[config.mk]
export PLATFORM = asap7
export DESIGN_NAME = laser_aom_arbiter
export DESIGN_NICKNAME = d
export VERILOG_FILES = /design/src/rtl/laser_aom_arbiter.sv
export SDC_FILE = /design/constraint.sdc
export NUM_CORES = 1
export LEC_CHECK = 0
export ABC_AREA = 1
export BUFFER_PORTS_ARGS = -buffer_cell BUFx4_ASAP7_75t_R
export CAP_MARGIN = 20
export CELL_PAD_IN_SITES_DETAIL_PLACEMENT = 1
export CELL_PAD_IN_SITES_GLOBAL_PLACEMENT = 1
export CORE_MARGIN = 0.5
export CORE_UTILIZATION = 35
export CORNER = BC
export CTS_CLUSTER_SIZE = 28
export DETAILED_ROUTE_END_ITERATION = 10
export PLACE_DENSITY_LB_ADDON = 0.1
export SLEW_MARGIN = 10
export SYNTH_ARGS = -nofsm -noshare
export SYNTH_HDL_FRONTEND = slang
export SYNTH_SLANG_ARGS = --single-unit
[constraint.sdc]
# times in ps, capacitances in fF
create_clock -name clk_i -period 1835 [get_ports clk_i]
set_clock_uncertainty 15 [all_clocks]
set_input_delay 367 -clock clk_i [delete_from_list [all_inputs] [get_ports clk_i]]
set_output_delay 367 -clock clk_i [all_outputs]
set_load 5 [all_outputs]
[src/rtl/laser_aom_arbiter.sv]
// laser_aom_arbiter: arbitrates two AOM voltage sources onto a valid/ready DAC port, with settle gap and overload fault shutdown.
module laser_aom_arbiter #(
  parameter real TCQ        = 0.1,
  parameter int  SETTLE_CYC = 16
) (
  input  logic        clk_i,
  input  logic        rst_n_i,
  input  logic [1:0]  src_mask_i,
  input  logic        req0_en_i,
  input  logic        req1_en_i,
  input  logic [11:0] req0_vol_i,
  input  logic [11:0] req1_vol_i,
  input  logic [11:0] aom_overload_vol_thre_i,
  input  logic [31:0] aom_overload_timeout_i,
  input  logic        fault_clr_i,
  output logic        dac_valid_o,
  output logic [11:0] dac_data_o,
  input  logic        dac_ready_i,
  output logic [11:0] aom_voltage_o,
  output logic        overload_fault_o,
  output logic        busy_o,
  output logic [15:0] ovr_cnt_o
);
  typedef enum logic [2:0] {S_IDLE, S_ISSUE, S_SETTLE, S_FISSUE, S_FHOLD} state_t;
  state_t      r_state, w_nxt;
  logic [1:0]  r_pend;
  logic [11:0] r_pval0, r_pval1, r_dac_data, r_aom;
  logic        r_fault;
  logic [7:0]  r_settle;
  logic [31:0] r_ovl;
  logic [15:0] r_ovr;
  logic        w_hs, w_above, w_fault_set, w_flt, w_g0, w_g1;
  logic [1:0]  w_pm, w_take, w_acc, w_ovr_inc, w_pend_nxt;
  logic [16:0] w_ovr_sum;
  logic [11:0] w_data_nxt;
  assign dac_valid_o      = (r_state == S_ISSUE) || (r_state == S_FISSUE);
  assign dac_data_o       = r_dac_data;
  assign aom_voltage_o    = r_aom;
  assign overload_fault_o = r_fault;
  assign busy_o           = r_state != S_IDLE;
  assign ovr_cnt_o        = r_ovr;
  assign w_hs        = dac_valid_o & dac_ready_i;
  assign w_above     = r_aom > aom_overload_vol_thre_i;
  // >= rather than == so a timeout lowered below an already-running count still trips
  assign w_fault_set = !r_fault && (aom_overload_timeout_i != 32'd0) && w_above &&
                       (r_ovl >= aom_overload_timeout_i - 32'd1);
  assign w_flt       = r_fault | w_fault_set;
  assign w_pm        = r_pend & src_mask_i;
  assign w_g1        = (r_state == S_IDLE) && !w_flt && w_pm[1];
  assign w_g0        = (r_state == S_IDLE) && !w_flt && w_pm[0] && !w_pm[1];
  assign w_take      = {w_g1, w_g0};
  assign w_acc       = {req1_en_i, req0_en_i} & src_mask_i & {2{!w_flt}};
  assign w_ovr_inc   = w_acc & r_pend & ~w_take;
  assign w_ovr_sum   = {1'b0, r_ovr} + 17'(w_ovr_inc[0]) + 17'(w_ovr_inc[1]);
  assign w_pend_nxt  = w_flt ? 2'b00 : (w_acc | (r_pend & ~w_take)) & src_mask_i;
  assign w_data_nxt  = (w_nxt == S_FISSUE && r_state != S_FISSUE) ? 12'h000 :
                       w_g1 ? r_pval1 : w_g0 ? r_pval0 : r_dac_data;
  always_comb begin
    w_nxt = r_state;
    unique case (r_state)
      S_IDLE:   w_nxt = w_flt ? S_FISSUE : (|w_pm) ? S_ISSUE : S_IDLE;
      S_ISSUE:  w_nxt = !w_hs ? S_ISSUE : w_flt ? S_FISSUE : (SETTLE_CYC == 0) ? S_IDLE : S_SETTLE;
      S_SETTLE: w_nxt = w_flt ? S_FISSUE : (r_settle == 8'd0) ? S_IDLE : S_SETTLE;
      S_FISSUE: w_nxt = w_hs ? S_FHOLD : S_FISSUE;
      S_FHOLD:  w_nxt = fault_clr_i ? S_IDLE : S_FHOLD;
      default:  w_nxt = S_IDLE;
    endcase
  end
  always_ff @(posedge clk_i) begin
    if (!rst_n_i) begin
      r_state    <= S_IDLE;
      r_pend     <= 2'b00;
      r_pval0    <= 12'h000;
      r_pval1    <= 12'h000;
      r_dac_data <= 12'h000;
      r_aom      <= 12'h000;
      r_fault    <= 1'b0;
      r_settle   <= 8'd0;
      r_ovl      <= 32'd0;
      r_ovr      <= 16'd0;
    end else begin
      r_state    <= w_nxt;
      r_pend     <= w_pend_nxt;
      r_pval0    <= w_acc[0] ? req0_vol_i : r_pval0;
      r_pval1    <= w_acc[1] ? req1_vol_i : r_pval1;
      r_dac_data <= w_data_nxt;
      r_aom      <= w_hs ? r_dac_data : r_aom;
      r_fault    <= w_fault_set ? 1'b1 : (r_state == S_FHOLD && fault_clr_i) ? 1'b0 : r_fault;
      r_settle   <= (r_state == S_ISSUE) ? 8'(SETTLE_CYC - 1) :
                    (r_state == S_SETTLE) ? r_settle - 8'd1 : r_settle;
      r_ovl      <= (r_state == S_FHOLD || !w_above) ? 32'd0 : r_ovl + {31'd0, ~&r_ovl};
      r_ovr      <= w_ovr_sum[16] ? 16'hFFFF : w_ovr_sum[15:0];
    end
  end
endmodule

==> load_flow_metrics.sql, run 1 <==
INSERT INTO impl_metrics (metric_group, metric, value, unit) VALUES
('floorplan', 'initial_core_util', '35.28', '%'),
('finish', 'num-nets-final', '1160', ''),
('run', 'max-cap-violations', '0', ''),
('worst_hold_path', 'worstHoldStart', 'r_ovl[27]', ''),
('worst_setup_path', 'critical_path.startpoint', 'aom_overload_timeout_i[5]', ''),
('worst_setup_path', 'crit_fanout', '40', ''),
('synthesis', 'synth-adder-area-share', '1.200', '%'),
('clock_tree', 'tritoncts.num_buffers', '9', ''),
('synthesis', 'post_synth_num_cell_types', '37', ''),
('synthesis', 'yosysWarningCount', '1', ''),
('finish', 'n_antenna_cell', '0', ''),
('sta', 'max_freq', '1004', 'MHz'),
('clock_tree', 'cts.sinks', '110', ''),
('sta', 'hold_ws', '29.99', 'ps'),
('synthesis', 'synth-simple-area-share', '34.79', '%'),
('worst_setup_path', 'critPathMaxStageDelay', '64', 'ps'),
('clock_tree', 'cts.path.max_buffers', '2', ''),
('worst_setup_path', 'reg2reg_to', 'ovr_cnt_o[14]', ''),
('worst_setup_path', 'path_class', 'input pin to flip-flop', ''),
('finish', 'layoutNonFillerInstCount', '1222', ''),
('drt', 'total_wirelength_of_the_detailed_routed_design', '2318', 'microns'),
('placement', 'post-dp-hpwl', '1884', 'microns'),
('worst_setup_path', 'critical_path.n_buffers_inverters', '2', ''),
('floorplan', 'core_area', '327.2', 'sq um'),
('grt', 'grt_use_total', '7.966', '%'),
('synthesis', 'largest_family_of_logic_cells_by_synthesized_area', 'simple AND/OR/NAND/NOR gates', ''),
('clock_tree', 'hold_buffers', '0', ''),
('sta', 'setup_viol', '0', ''),
('worst_setup_path', 'worst_setup_path_end_kind', 'flip-flop', ''),
('power', 'power_density', '1404', 'nW/um^2'),
('sta', 'max_slew_margin', '47.14', '%'),
('worst_setup_path', 'setup.reg_to_reg.worst_slack', '1237', 'ps'),
('clock_tree', 'cts.reportedPaths.clkPinSlew', '27', 'ps'),
('finish', 'layout-drive-gt1-share', '29.60', '%'),
('sta', 'timing_worst_slew_pin_value', '169.2', 'ps'),
('grt', 'first_global_vias', '8108', ''),
('grt', 'grt_start_max_net_pins', '61', ''),
('grt', 'grt.overflow.total', '0', ''),
('placement', 'place_inst', '1206', ''),
('worst_setup_path', 'slowest_stage', 'OR3x2_ASAP7_75t_R', ''),
('clock_tree', 'postCtsSetupRepairBufs', '0', ''),
('worst_hold_path', 'timing.hold.worst_endpoint', 'r_ovl[27]', ''),
('power', 'fin_total_pwr', '0.0001832', 'W'),
('worst_setup_path', 'arrival', '1024', 'ps'),
('drt', 'route.antenna.remaining_nets', '0', ''),
('synthesis', 'syn_nets', '1069', ''),
('worst_setup_path', 'critPathRequiredTime', '1863', 'ps'),
('sta', 'hold_viol_final', '0', ''),
('sta', 'min_period', '995.9', 'ps'),
('outcome', 'outcome', 'completed', ''),
('floorplan', 'floorplan.die_area', '367.2', 'sq um'),
('placement', 'io_buffers', '118', ''),
('drt', 'via_total_after_detailed_routing', '7965', ''),
('clock_tree', 'cts_root_buffer', 'BUFx4_ASAP7_75t_R', ''),
('finish', 'syn_to_final_growth', '13.01', '%'),
('finish', 'most-common-layout-cells', 'INVx1_ASAP7_75t_R (162), BUFx4_ASAP7_75t_R (127), NAND2x1_ASAP7_75t_R (117)', ''),
('synthesis', 'seq_area_frac_synth', '27.78', '%'),
('drt', 'routed.top_layer', 'M5', ''),
('floorplan', 'fp.dieW', '19.16', 'microns'),
('synthesis', 'synth-seq-cells', '110', ''),
('worst_hold_path', 'hold_path_class', 'flip-flop to flip-flop', ''),
('finish', 'mostFrequentLayoutCell', 'INVx1_ASAP7_75t_R', ''),
('clock_tree', 'worst_skew_pair.late_latency', '53', 'ps'),
('floorplan', 'die_h', '19.16', 'microns'),
('drt', 'wl_m4', '96', 'microns'),
('clock_tree', 'cts_tree', 'built', ''),
('synthesis', 'syn_avg_cell_area', '0.1164', 'sq um'),
('worst_setup_path', 'crit_family', 'simple AND/OR/NAND/NOR gates', ''),
('worst_setup_path', 'critical_path.most_common_cell', 'NOR2x1_ASAP7_75t_R', ''),
('placement', 'gpl.final_weighted_congestion', '0.5324', ''),
('power', 'power_leakage', '84.73', 'nW');
[how the worst max path moves through the flow]
stage | to | slack (ps) | cells past startpoint
after detailed placement | ovr_cnt_o[0] | 777 | 27
after CTS | ovr_cnt_o[0] | 836 | 27
after floorplan | ovr_cnt_o[0] | 892 | 28
final | ovr_cnt_o[1] | 839 | 27
after global routing | ovr_cnt_o[0] | 806 | 27
after global placement | ovr_cnt_o[0] | 780 | 27
[sequential cells by signal (all words and copies together) (netlist names)]
signal,cells
r_pval1,12
dac_data_o,12
aom_voltage_o,12
r_ovl,32
r_pval0,12
r_settle,8
overload_fault_o,1
ovr_cnt_o,16
r_state,3
r_pend,2
[through the flow]
stage	setup WS, ps	utilization [%]	area, sq um
2_1_floorplan	891.5	-	115.5
3_3_place_gp	779.6	39.22	128.4
6_report	839.1	39.87	130.5
4_1_cts	835.6	39.87	130.5
5_1_grt	806.3	39.87	130.5
3_5_place_dp	776.9	39.22	128.4
[worst reg2reg max path, stage by stage (launching register included)]
cell and delay (ps):
DFFHQNx1_ASAP7_75t_R 49, NOR2x1_ASAP7_75t_R 15, INVx1_ASAP7_75t_R 8, AND3x1_ASAP7_75t_R 20, AND3x1_ASAP7_75t_R 21, AND3x1_ASAP7_75t_R 23, AOI211x1_ASAP7_75t_R 17, NOR2x1_ASAP7_75t_R 14
AND3x1_ASAP7_75t_R 27, OAI21x1_ASAP7_75t_R 26, NAND2x2_ASAP7_75t_R 57, OR3x2_ASAP7_75t_R 52, NOR2x1_ASAP7_75t_R 21, FAx1_ASAP7_75t_R 31, OR4x1_ASAP7_75t_R 23, OR2x2_ASAP7_75t_R 17
NOR2x1_ASAP7_75t_R 11, NAND2x1_ASAP7_75t_R 15, NOR2x1_ASAP7_75t_R 14, NAND2x1_ASAP7_75t_R 15, NOR2x1_ASAP7_75t_R 14, AND3x1_ASAP7_75t_R 20, NAND2x1_ASAP7_75t_R 15, NOR2x1_ASAP7_75t_R 13
XOR2x2_ASAP7_75t_R 26, OA21x2_ASAP7_75t_R 15
[power by group]
group | switching, W | internal [W] | leakage [nW]
combinational | 0.0000189 | 0.0000169 | 65.3
sequential | 0.00000190 | 0.0000929 | 18.1
clock | 0.0000364 | 0.0000162 | 1.37
[layout make-up]
class / instances / area (sq um)
Tap cell: 134 / 3.907
Clock buffer: 10 / 0.9914
Fill cell: 2080 / 196.8
Timing Repair Buffer: 118 / 12.04
Sequential cell: 110 / 32.08
Clock inverter: 6 / 1.123
Multi-Input combinational cell: 682 / 73.25
Inverter: 162 / 7.086
[logic make-up (layout without fill, tap and decap cells)]
kind of cell / after synthesis / after routing
AOI/OAI and AO/OA: 222 / 222
xor gates and xnor gates: 42 / 42
adders and majority gates: 10 / 10
buffers and inverters: 200 / 296
DFF: 110 / 110
and+or+nand+nor: 408 / 408
[synth_stat cells, drive strengths merged]
library cell  number  area [sq um]
AND2              18         1.575
AND3              72         6.415
AND4               1        0.1021
AND5               2        0.2333
AO21              29         2.537
AO22               3        0.3937
AOI21             44         5.132
AOI211            14         2.449
AOI22              1        0.1458
BUF               38         3.047
DFFHQN           110         32.08
FA                 1        0.2041
INV              162         7.086
MAJ                9         1.181
NAND2            123         11.11
NAND3             20         3.470
NOR2             121         11.46
NOR3               9         1.575
OA21              72         7.348
OA211              7        0.8165
OA22               1        0.1458
OAI21             50         5.832
OAI22              1        0.1458
OR2                6        0.5249
OR3                2        0.2041
OR4               32         3.266
OR5                2        0.2333
XNOR2              5        0.8019
XOR2              37         5.949
[routing by layer]
| layer | GRT usage [%] | vias up |
|---|---|---|
| M7 | 0 | - |
| M6 | 0 | 0 |
| M5 | 2.041 | 0 |
| M4 | 1.844 | 71 |
| M3 | 16.75 | 223 |
| M2 | 17.90 | 4278 |
| M1 | - | 3393 |
Note: power is estimated with default switching activity, not from simulation.
==> run 2, diff against run 1 <==
clock period = 862 ps   (was 1835 ps; I/O delays follow)
==> load_flow_metrics.sql, run 2 (synthesized netlist as in run 1, its figures left out) <==
INSERT INTO impl_metrics (metric_group, metric, value, unit) VALUES
('worst_setup_path', 'critPathRequiredTime', '890', 'ps'),
('worst_hold_path', 'hold_path_class', 'flip-flop to flip-flop', ''),
('finish', 'top_register', 'r_ovl', ''),
('sta', 'grt_setup_unrepaired', 'false', ''),
('grt', 'global_route.usage.m2', '17.75', '%'),
('sta', 'timing_worst_slew_pin_value', '163.9', 'ps'),
('sta', 'tns', '0', 'ps'),
('drt', 'drc', '0', ''),
('finish', 'n_fill_cell', '2102', ''),
('finish', 'multi_input_combinational_cell_area', '73.25', 'sq um'),
('drt', 'first_iter_violations', '94', ''),
('floorplan', 'floorplan.io_pins', '119', ''),
('finish', 'n_antenna_cell', '0', ''),
('drt', 'viasPerCell', '6.569', ''),
('worst_setup_path', 'crit_fanout', '14', ''),
('placement', 'io_buffers', '118', ''),
('grt', 'globalRoutem3Util', '16.46', '%'),
('outcome', 'outcome', 'completed', ''),
('clock_tree', 'postCtsSetupRepairBufs', '0', ''),
('drt', 'via_total_after_detailed_routing', '8041', ''),
('finish', 'num-nets-final', '1162', ''),
('power', 'power_density', '3052', 'nW/um^2'),
('finish', 'layout-drive-gt1-share', '29.72', '%'),
('run', 'max-cap-violations', '0', ''),
('finish', 'largest_reg_flops', '32', ''),
('sta', 'hold_viol_final', '0', ''),
('sta', 'max_slew_margin', '48.79', '%'),
('finish', 'layout.area.seq', '32.08', 'sq um'),
('drt', 'routed_wire_length_per_instance', '1.893', 'microns'),
('floorplan', 'initial_core_util', '35.28', '%'),
('clock_tree', 'hold_buffers', '0', ''),
('sta', 'setup_viol', '0', ''),
('sta', 'max_freq', '1345', 'MHz'),
('grt', 'grt_use_total', '7.829', '%'),
('grt', 'global_route.usage.m4', '1.747', '%'),
('floorplan', 'placement_rows', '67', ''),
('floorplan', 'floorplan.die_area', '367.2', 'sq um'),
('floorplan', 'core_area', '327.2', 'sq um'),
('clock_tree', 'cts_tree', 'built', ''),
('finish', 'post-route-cell-area', '131.3', 'sq um'),
('clock_tree', 'worst_skew_pair.late_latency', '53', 'ps'),
('clock_tree', 'cts.reportedPaths.clkPinSlew', '28', 'ps'),
('sta', 'timing_max_transition_violations_final', '0', ''),
('clock_tree', 'cts.path.max_buffers', '2', ''),
('sta', 'fin_crit_sh', '86.28', '%'),
('worst_setup_path', 'path_class', 'input pin to flip-flop', ''),
('drt', 'route.antenna.remaining_nets', '0', ''),
('power', 'power_leakage', '85.18', 'nW'),
('floorplan', 'die_h', '19.16', 'microns'),
('placement', 'area_post_placement', '128.5', 'sq um'),
('clock_tree', 'ctsResizeCount', '0', ''),
('sta', 'min_period', '743.7', 'ps'),
('worst_setup_path', 'arrival', '772', 'ps'),
('clock_tree', 'cts.sinks', '110', ''),
('grt', 'grt.busiest_layer', 'M2', ''),
('clock_tree', 'clock_tree.htree_level_count', '3', ''),
('finish', 'syn_to_final_growth', '13.75', '%'),
('placement', 'post-dp-hpwl', '1891', 'microns'),
('placement', 'gpl.final_weighted_congestion', '0.5406', ''),
('clock_tree', 'cts_root_buffer', 'BUFx4_ASAP7_75t_R', ''),
('drt', 'total_wirelength_of_the_detailed_routed_design', '2317', 'microns'),
('grt', 'grt_start_max_net_pins', '61', ''),
('floorplan', 'fp.dieW', '19.16', 'microns'),
('clock_tree', 'tritoncts.num_buffers', '9', ''),
('power', 'highest_ir_drop_seen_on_vdd', '1144', 'uV'),
('grt', 'grt.overflow.total', '0', ''),
('drt', 'initial_drt_pass_iterations', '4', ''),
('grt', 'grt_pass1_wl', '3769', 'microns'),
('finish', 'mostFrequentLayoutCell', 'INVx1_ASAP7_75t_R', ''),
('grt', 'first_global_vias', '8010', ''),
('worst_setup_path', 'worst_setup_path_end_kind', 'flip-flop', ''),
('worst_setup_path', 'crit_path_start_kind', 'input pin', ''),
('finish', 'most-common-layout-cells', 'INVx1_ASAP7_75t_R (162), BUFx4_ASAP7_75t_R (127), NAND2x1_ASAP7_75t_R (117)', '');
-- run 2: cell types whose count changed in the layout (fill, tap and decap cells not counted), sizes merged --
cell / previous run / this run
INV: 166 / 164
CKINVDC: 2 / 4
BUF: 128 / 130
-- run 2: layout make-up --
type / instances / area share, %
clock buffer: 10 / 0.8770
inverter: 162 / 5.395
timing repair buffer: 120 / 9.303
clock inverter: 6 / 1.254
multi-input combinational: 682 / 55.77
tap: 134 / 2.975
sequential: 110 / 24.42
-- run 2: final timing paths --
kind / from / cells after the start / slack, ps / end
max: aom_overload_timeout_i[5] / 27 / 118 / ovr_cnt_o[3]
min: r_ovl[27] / 2 / 30 / r_ovl[27]
max reg2reg: aom_voltage_o[10] / 25 / 318 / ovr_cnt_o[14]
min reg2reg: r_ovl[27] / 2 / 30 / r_ovl[27]
-- run 2: metrics by stage --
| step | total power [W] | utilization [%] | std cells | worst slack [ps] | hold WS (ps) |
|---|---|---|---|---|---|
| 2_1_floorplan | 0.0002656 | - | 992 | 113.1 | 27.64 |
| 5_1_grt | 0.0004127 | 40.13 | 1224 | 93.31 | 32.62 |
| 6_report | 0.0004008 | 40.13 | 1224 | 118.3 | 30.25 |
| 3_3_place_gp | 0.0002864 | 39.28 | 1208 | 62.42 | 29.16 |
| 3_5_place_dp | 0.0002864 | 39.28 | 1208 | 58.21 | 29.56 |
| 4_1_cts | 0.0004039 | 40.13 | 1224 | 118.3 | 30.68 |
-- run 2: worst max-delay path: stages --
cell                 delay, ps
BUFx4_ASAP7_75t_R           16
NOR2x1_ASAP7_75t_R          12
NAND2x1_ASAP7_75t_R         24
NOR2x2_ASAP7_75t_R          26
NAND2x2_ASAP7_75t_R         32
NOR3x2_ASAP7_75t_R          25
XOR2x2_ASAP7_75t_R          30
XOR2x2_ASAP7_75t_R          25
NOR2x1_ASAP7_75t_R          13
NAND3x1_ASAP7_75t_R         25
NOR3x1_ASAP7_75t_R          18
OAI21x1_ASAP7_75t_R         30
NAND2x2_ASAP7_75t_R         10
OR3x2_ASAP7_75t_R           45
NOR2x1_ASAP7_75t_R          17
FAx1_ASAP7_75t_R            25
OR4x1_ASAP7_75t_R           34
OR2x2_ASAP7_75t_R           21
NOR2x1_ASAP7_75t_R          11
NAND2x1_ASAP7_75t_R         12
NOR2x1_ASAP7_75t_R          13
NAND2x1_ASAP7_75t_R         12
NOR2x1_ASAP7_75t_R          13
AND3x1_ASAP7_75t_R          27
INVx1_ASAP7_75t_R            9
NOR2x1_ASAP7_75t_R          31
OA21x2_ASAP7_75t_R          26
-- run 2: power by group --
| part | switching (W) | internal [W] |
|---|---|---|
| registers | 0.00000401 | 0.000198 |
| clock network | 0.0000805 | 0.0000422 |
| logic | 0.0000402 | 0.0000360 |
-- run 2: per-layer routing --
| metal | vias up | routed length, microns |
|---|---|---|
| M7 | - | 0 |
| M3 | 226 | 1150 |
| M6 | 0 | 0 |
| M4 | 68 | 98 |
| M5 | 0 | 69 |
| M1 | 3398 | - |
| M2 | 4349 | 999 |
==> run 3, diff against run 2 <==
BUFFER_PORTS_ARGS = default   (was -buffer_cell BUFx4_ASAP7_75t_R)
CORE_MARGIN = 1   (was 0.5)
DONT_BUFFER_PORTS = 1   (was default)
RECOVER_POWER = 100   (was default)
==> load_flow_metrics.sql, run 3 (synthesized netlist as in run 1, its figures left out) <==
INSERT INTO impl_metrics (metric_group, metric, value, unit) VALUES
('outcome', 'outcome', 'completed', ''),
('finish', 'num-nets-final', '1044', ''),
('clock_tree', 'cts.sinks', '110', ''),
('worst_setup_path', 'setup.reg_to_reg.worst_slack', '306', 'ps'),
('clock_tree', 'cts.path.max_buffers', '2', ''),
('sta', 'setup_viol', '0', ''),
('worst_setup_path', 'critPathRequiredTime', '890', 'ps'),
('sta', 'timing_worst_slew_pin_value', '167.6', 'ps'),
('floorplan', 'floorplan.die_area', '406.5', 'sq um'),
('grt', 'grt_use_total', '7.183', '%'),
('power', 'net-switching-power', '0.0001082', 'W'),
('clock_tree', 'cts_tree', 'built', ''),
('power', 'power_leakage', '74.41', 'nW'),
('sta', 'tns', '0', 'ps'),
('grt', 'grt_pass1_wl', '3773', 'microns'),
('drt', 'via_total_after_detailed_routing', '7490', ''),
('power', 'switching_share', '29.22', '%'),
('drt', 'route.antenna.remaining_nets', '0', ''),
('clock_tree', 'cts_root_buffer', 'BUFx4_ASAP7_75t_R', ''),
('worst_setup_path', 'arrival', '798', 'ps'),
('grt', 'grt.overflow.total', '0', ''),
('placement', 'post-dp-hpwl', '1896', 'microns'),
('finish', 'n_antenna_cell', '0', ''),
('floorplan', 'placement_rows', '66', ''),
('run', 'max-cap-violations', '0', ''),
('power', 'power.clock.fraction', '30.4', '%'),
('finish', 'top_register', 'r_ovl', ''),
('drt', 'viasPerCell', '6.784', ''),
('grt', 'grt_start_max_net_pins', '61', ''),
('floorplan', 'core_area', '322.4', 'sq um'),
('worst_setup_path', 'path_class', 'input pin to flip-flop', ''),
('finish', 'syn_to_final_growth', '2.273', '%'),
('drt', 'routed_wire_length_per_instance', '2.138', 'microns'),
('drt', 'drc', '0', ''),
('power', 'power.share.sequential', '54.5', '%'),
('floorplan', 'floorplan.io_pins', '119', ''),
('sta', 'min_period', '770.1', 'ps'),
('sta', 'fin_crit_sh', '89.34', '%'),
('clock_tree', 'ctsResizeCount', '0', ''),
('floorplan', 'fp.dieW', '20.16', 'microns'),
('power', 'highest_ir_drop_seen_on_vdd', '881.4', 'uV'),
('clock_tree', 'cts.reportedPaths.clkPinSlew', '23', 'ps'),
('worst_setup_path', 'crit_path_start_kind', 'input pin', ''),
('worst_setup_path', 'worst_setup_path_end_kind', 'flip-flop', ''),
('sta', 'grt_setup_unrepaired', 'false', ''),
('drt', 'total_wirelength_of_the_detailed_routed_design', '2360', 'microns'),
('finish', 'layout-drive-gt1-share', '20.68', '%'),
('sta', 'max_slew_margin', '47.63', '%'),
('floorplan', 'die_h', '20.16', 'microns'),
('grt', 'first_global_vias', '7557', ''),
('sta', 'fin_ws', '91.90', 'ps'),
('placement', 'area_post_placement', '116.4', 'sq um'),
('finish', 'mostFrequentLayoutCell', 'INVx1_ASAP7_75t_R', ''),
('finish', 'post-route-cell-area', '118.1', 'sq um'),
('finish', 'largest_reg_flops', '32', ''),
('sta', 'hold_viol_final', '0', ''),
('worst_hold_path', 'hold_path_class', 'flip-flop to flip-flop', ''),
('sta', 'timing_max_transition_violations_final', '0', ''),
('placement', 'gpl.final_weighted_congestion', '0.5349', ''),
('power', 'power_density', '3136', 'nW/um^2'),
('finish', 'most-common-layout-cells', 'INVx1_ASAP7_75t_R (162), NAND2x1_ASAP7_75t_R (119), DFFHQNx1_ASAP7_75t_R (110)', ''),
('power', 'power.share.combinational', '15.2', '%'),
('drt', 'first_iter_violations', '104', ''),
('clock_tree', 'clock_tree.htree_level_count', '3', ''),
('power', 'internal-power', '0.0002620', 'W'),
('placement', 'pre_cts_ws', '76.07', 'ps'),
('clock_tree', 'worst_skew_pair.late_latency', '53', 'ps'),
('worst_setup_path', 'crit_fanout', '14', ''),
('floorplan', 'initial_core_util', '35.82', '%'),
('sta', 'max_freq', '1299', 'MHz'),
('clock_tree', 'tritoncts.num_buffers', '9', ''),
('clock_tree', 'hold_buffers', '0', ''),
('drt', 'initial_drt_pass_iterations', '3', ''),
('clock_tree', 'postCtsSetupRepairBufs', '0', ''),
('placement', 'io_buffers', '0', '');
## run 3: changes by cell type in the layout (fill, tap and decap cells not counted), sizes merged
cell | before | now
INV | 164 | 166
BUF | 130 | 13
CKINVDC | 4 | 1
## run 3: routing by layer
metal | wire, microns | global-route usage [%]
M4 | 186 | 3.221
M7 | 0 | 0
M2 | 959 | 15.25
M6 | 0 | 0
M5 | 108 | 2.352
M3 | 1105 | 14.27
## run 3: final timing paths
| path | start | endpoint | cells after the start |
|---|---|---|---|
| setup reg to reg | aom_voltage_o[5] | ovr_cnt_o[14] | 25 |
| hold reg to reg | r_ovl[27] | r_ovl[27] | 2 |
| hold / removal | r_ovl[27] | r_ovl[27] | 2 |
| setup / recovery | aom_overload_timeout_i[1] | ovr_cnt_o[4] | 26 |
## run 3: cell type report
type / count / area [sq um]
Sequential cell: 110 / 32.08
Tap cell: 132 / 3.849
Timing Repair Buffer: 2 / 0.1604
Inverter: 162 / 7.086
Clock buffer: 11 / 1.268
Clock inverter: 5 / 0.6415
Fill cell: 2003 / 204.3
Multi-Input combinational cell: 682 / 73.00
## run 3: critical path: stages
cell and delay (ps):
NOR2x1_ASAP7_75t_R 13, NAND2x2_ASAP7_75t_R 23, NOR2x1_ASAP7_75t_R 35, NAND2x1_ASAP7_75t_R 55
NOR3x2_ASAP7_75t_R 32, XOR2x2_ASAP7_75t_R 32, XOR2x2_ASAP7_75t_R 25, NOR2x1_ASAP7_75t_R 13
NAND3x1_ASAP7_75t_R 25, NOR3x1_ASAP7_75t_R 18, OAI21x1_ASAP7_75t_R 31, NAND2x2_ASAP7_75t_R 10
OR3x2_ASAP7_75t_R 45, NOR2x1_ASAP7_75t_R 17, FAx1_ASAP7_75t_R 25, OR4x1_ASAP7_75t_R 34
OR2x2_ASAP7_75t_R 21, NOR2x1_ASAP7_75t_R 11, NAND2x1_ASAP7_75t_R 12, NOR2x1_ASAP7_75t_R 14
NAND2x1_ASAP7_75t_R 12, NOR2x1_ASAP7_75t_R 14, AND3x1_ASAP7_75t_R 27, INVx1_ASAP7_75t_R 10
NOR2x1_ASAP7_75t_R 31, OA21x2_ASAP7_75t_R 26
## run 3: power groups by stage
| stage | combinational [W] | sequential, W | clock (W) |
|---|---|---|---|
| after global routing | 0.0000592 | 0.000202 | 0.000120 |
| after CTS | 0.0000569 | 0.000202 | 0.000115 |
| after floorplan | 0.0000565 | 0.000209 | 0 |
| after global placement | 0.0000567 | 0.000210 | 0 |
| final | 0.0000561 | 0.000202 | 0.000112 |
| after detailed placement | 0.0000566 | 0.000210 | 0 |
## run 3: through the flow
| stage | cells | hold WS [ps] | total power, W | util, % |
|---|---|---|---|---|
| floorplan | 992 | 27.64 | 0.0002656 | - |
| global placement | 1088 | 29.02 | 0.0002662 | 36.12 |
| detailed placement | 1088 | 28.58 | 0.0002661 | 36.12 |
| CTS | 1104 | 29.57 | 0.0003734 | 36.71 |
| global route | 1104 | 30.82 | 0.0003812 | 36.63 |
| finish | 1104 | 29.67 | 0.0003703 | 36.63 |
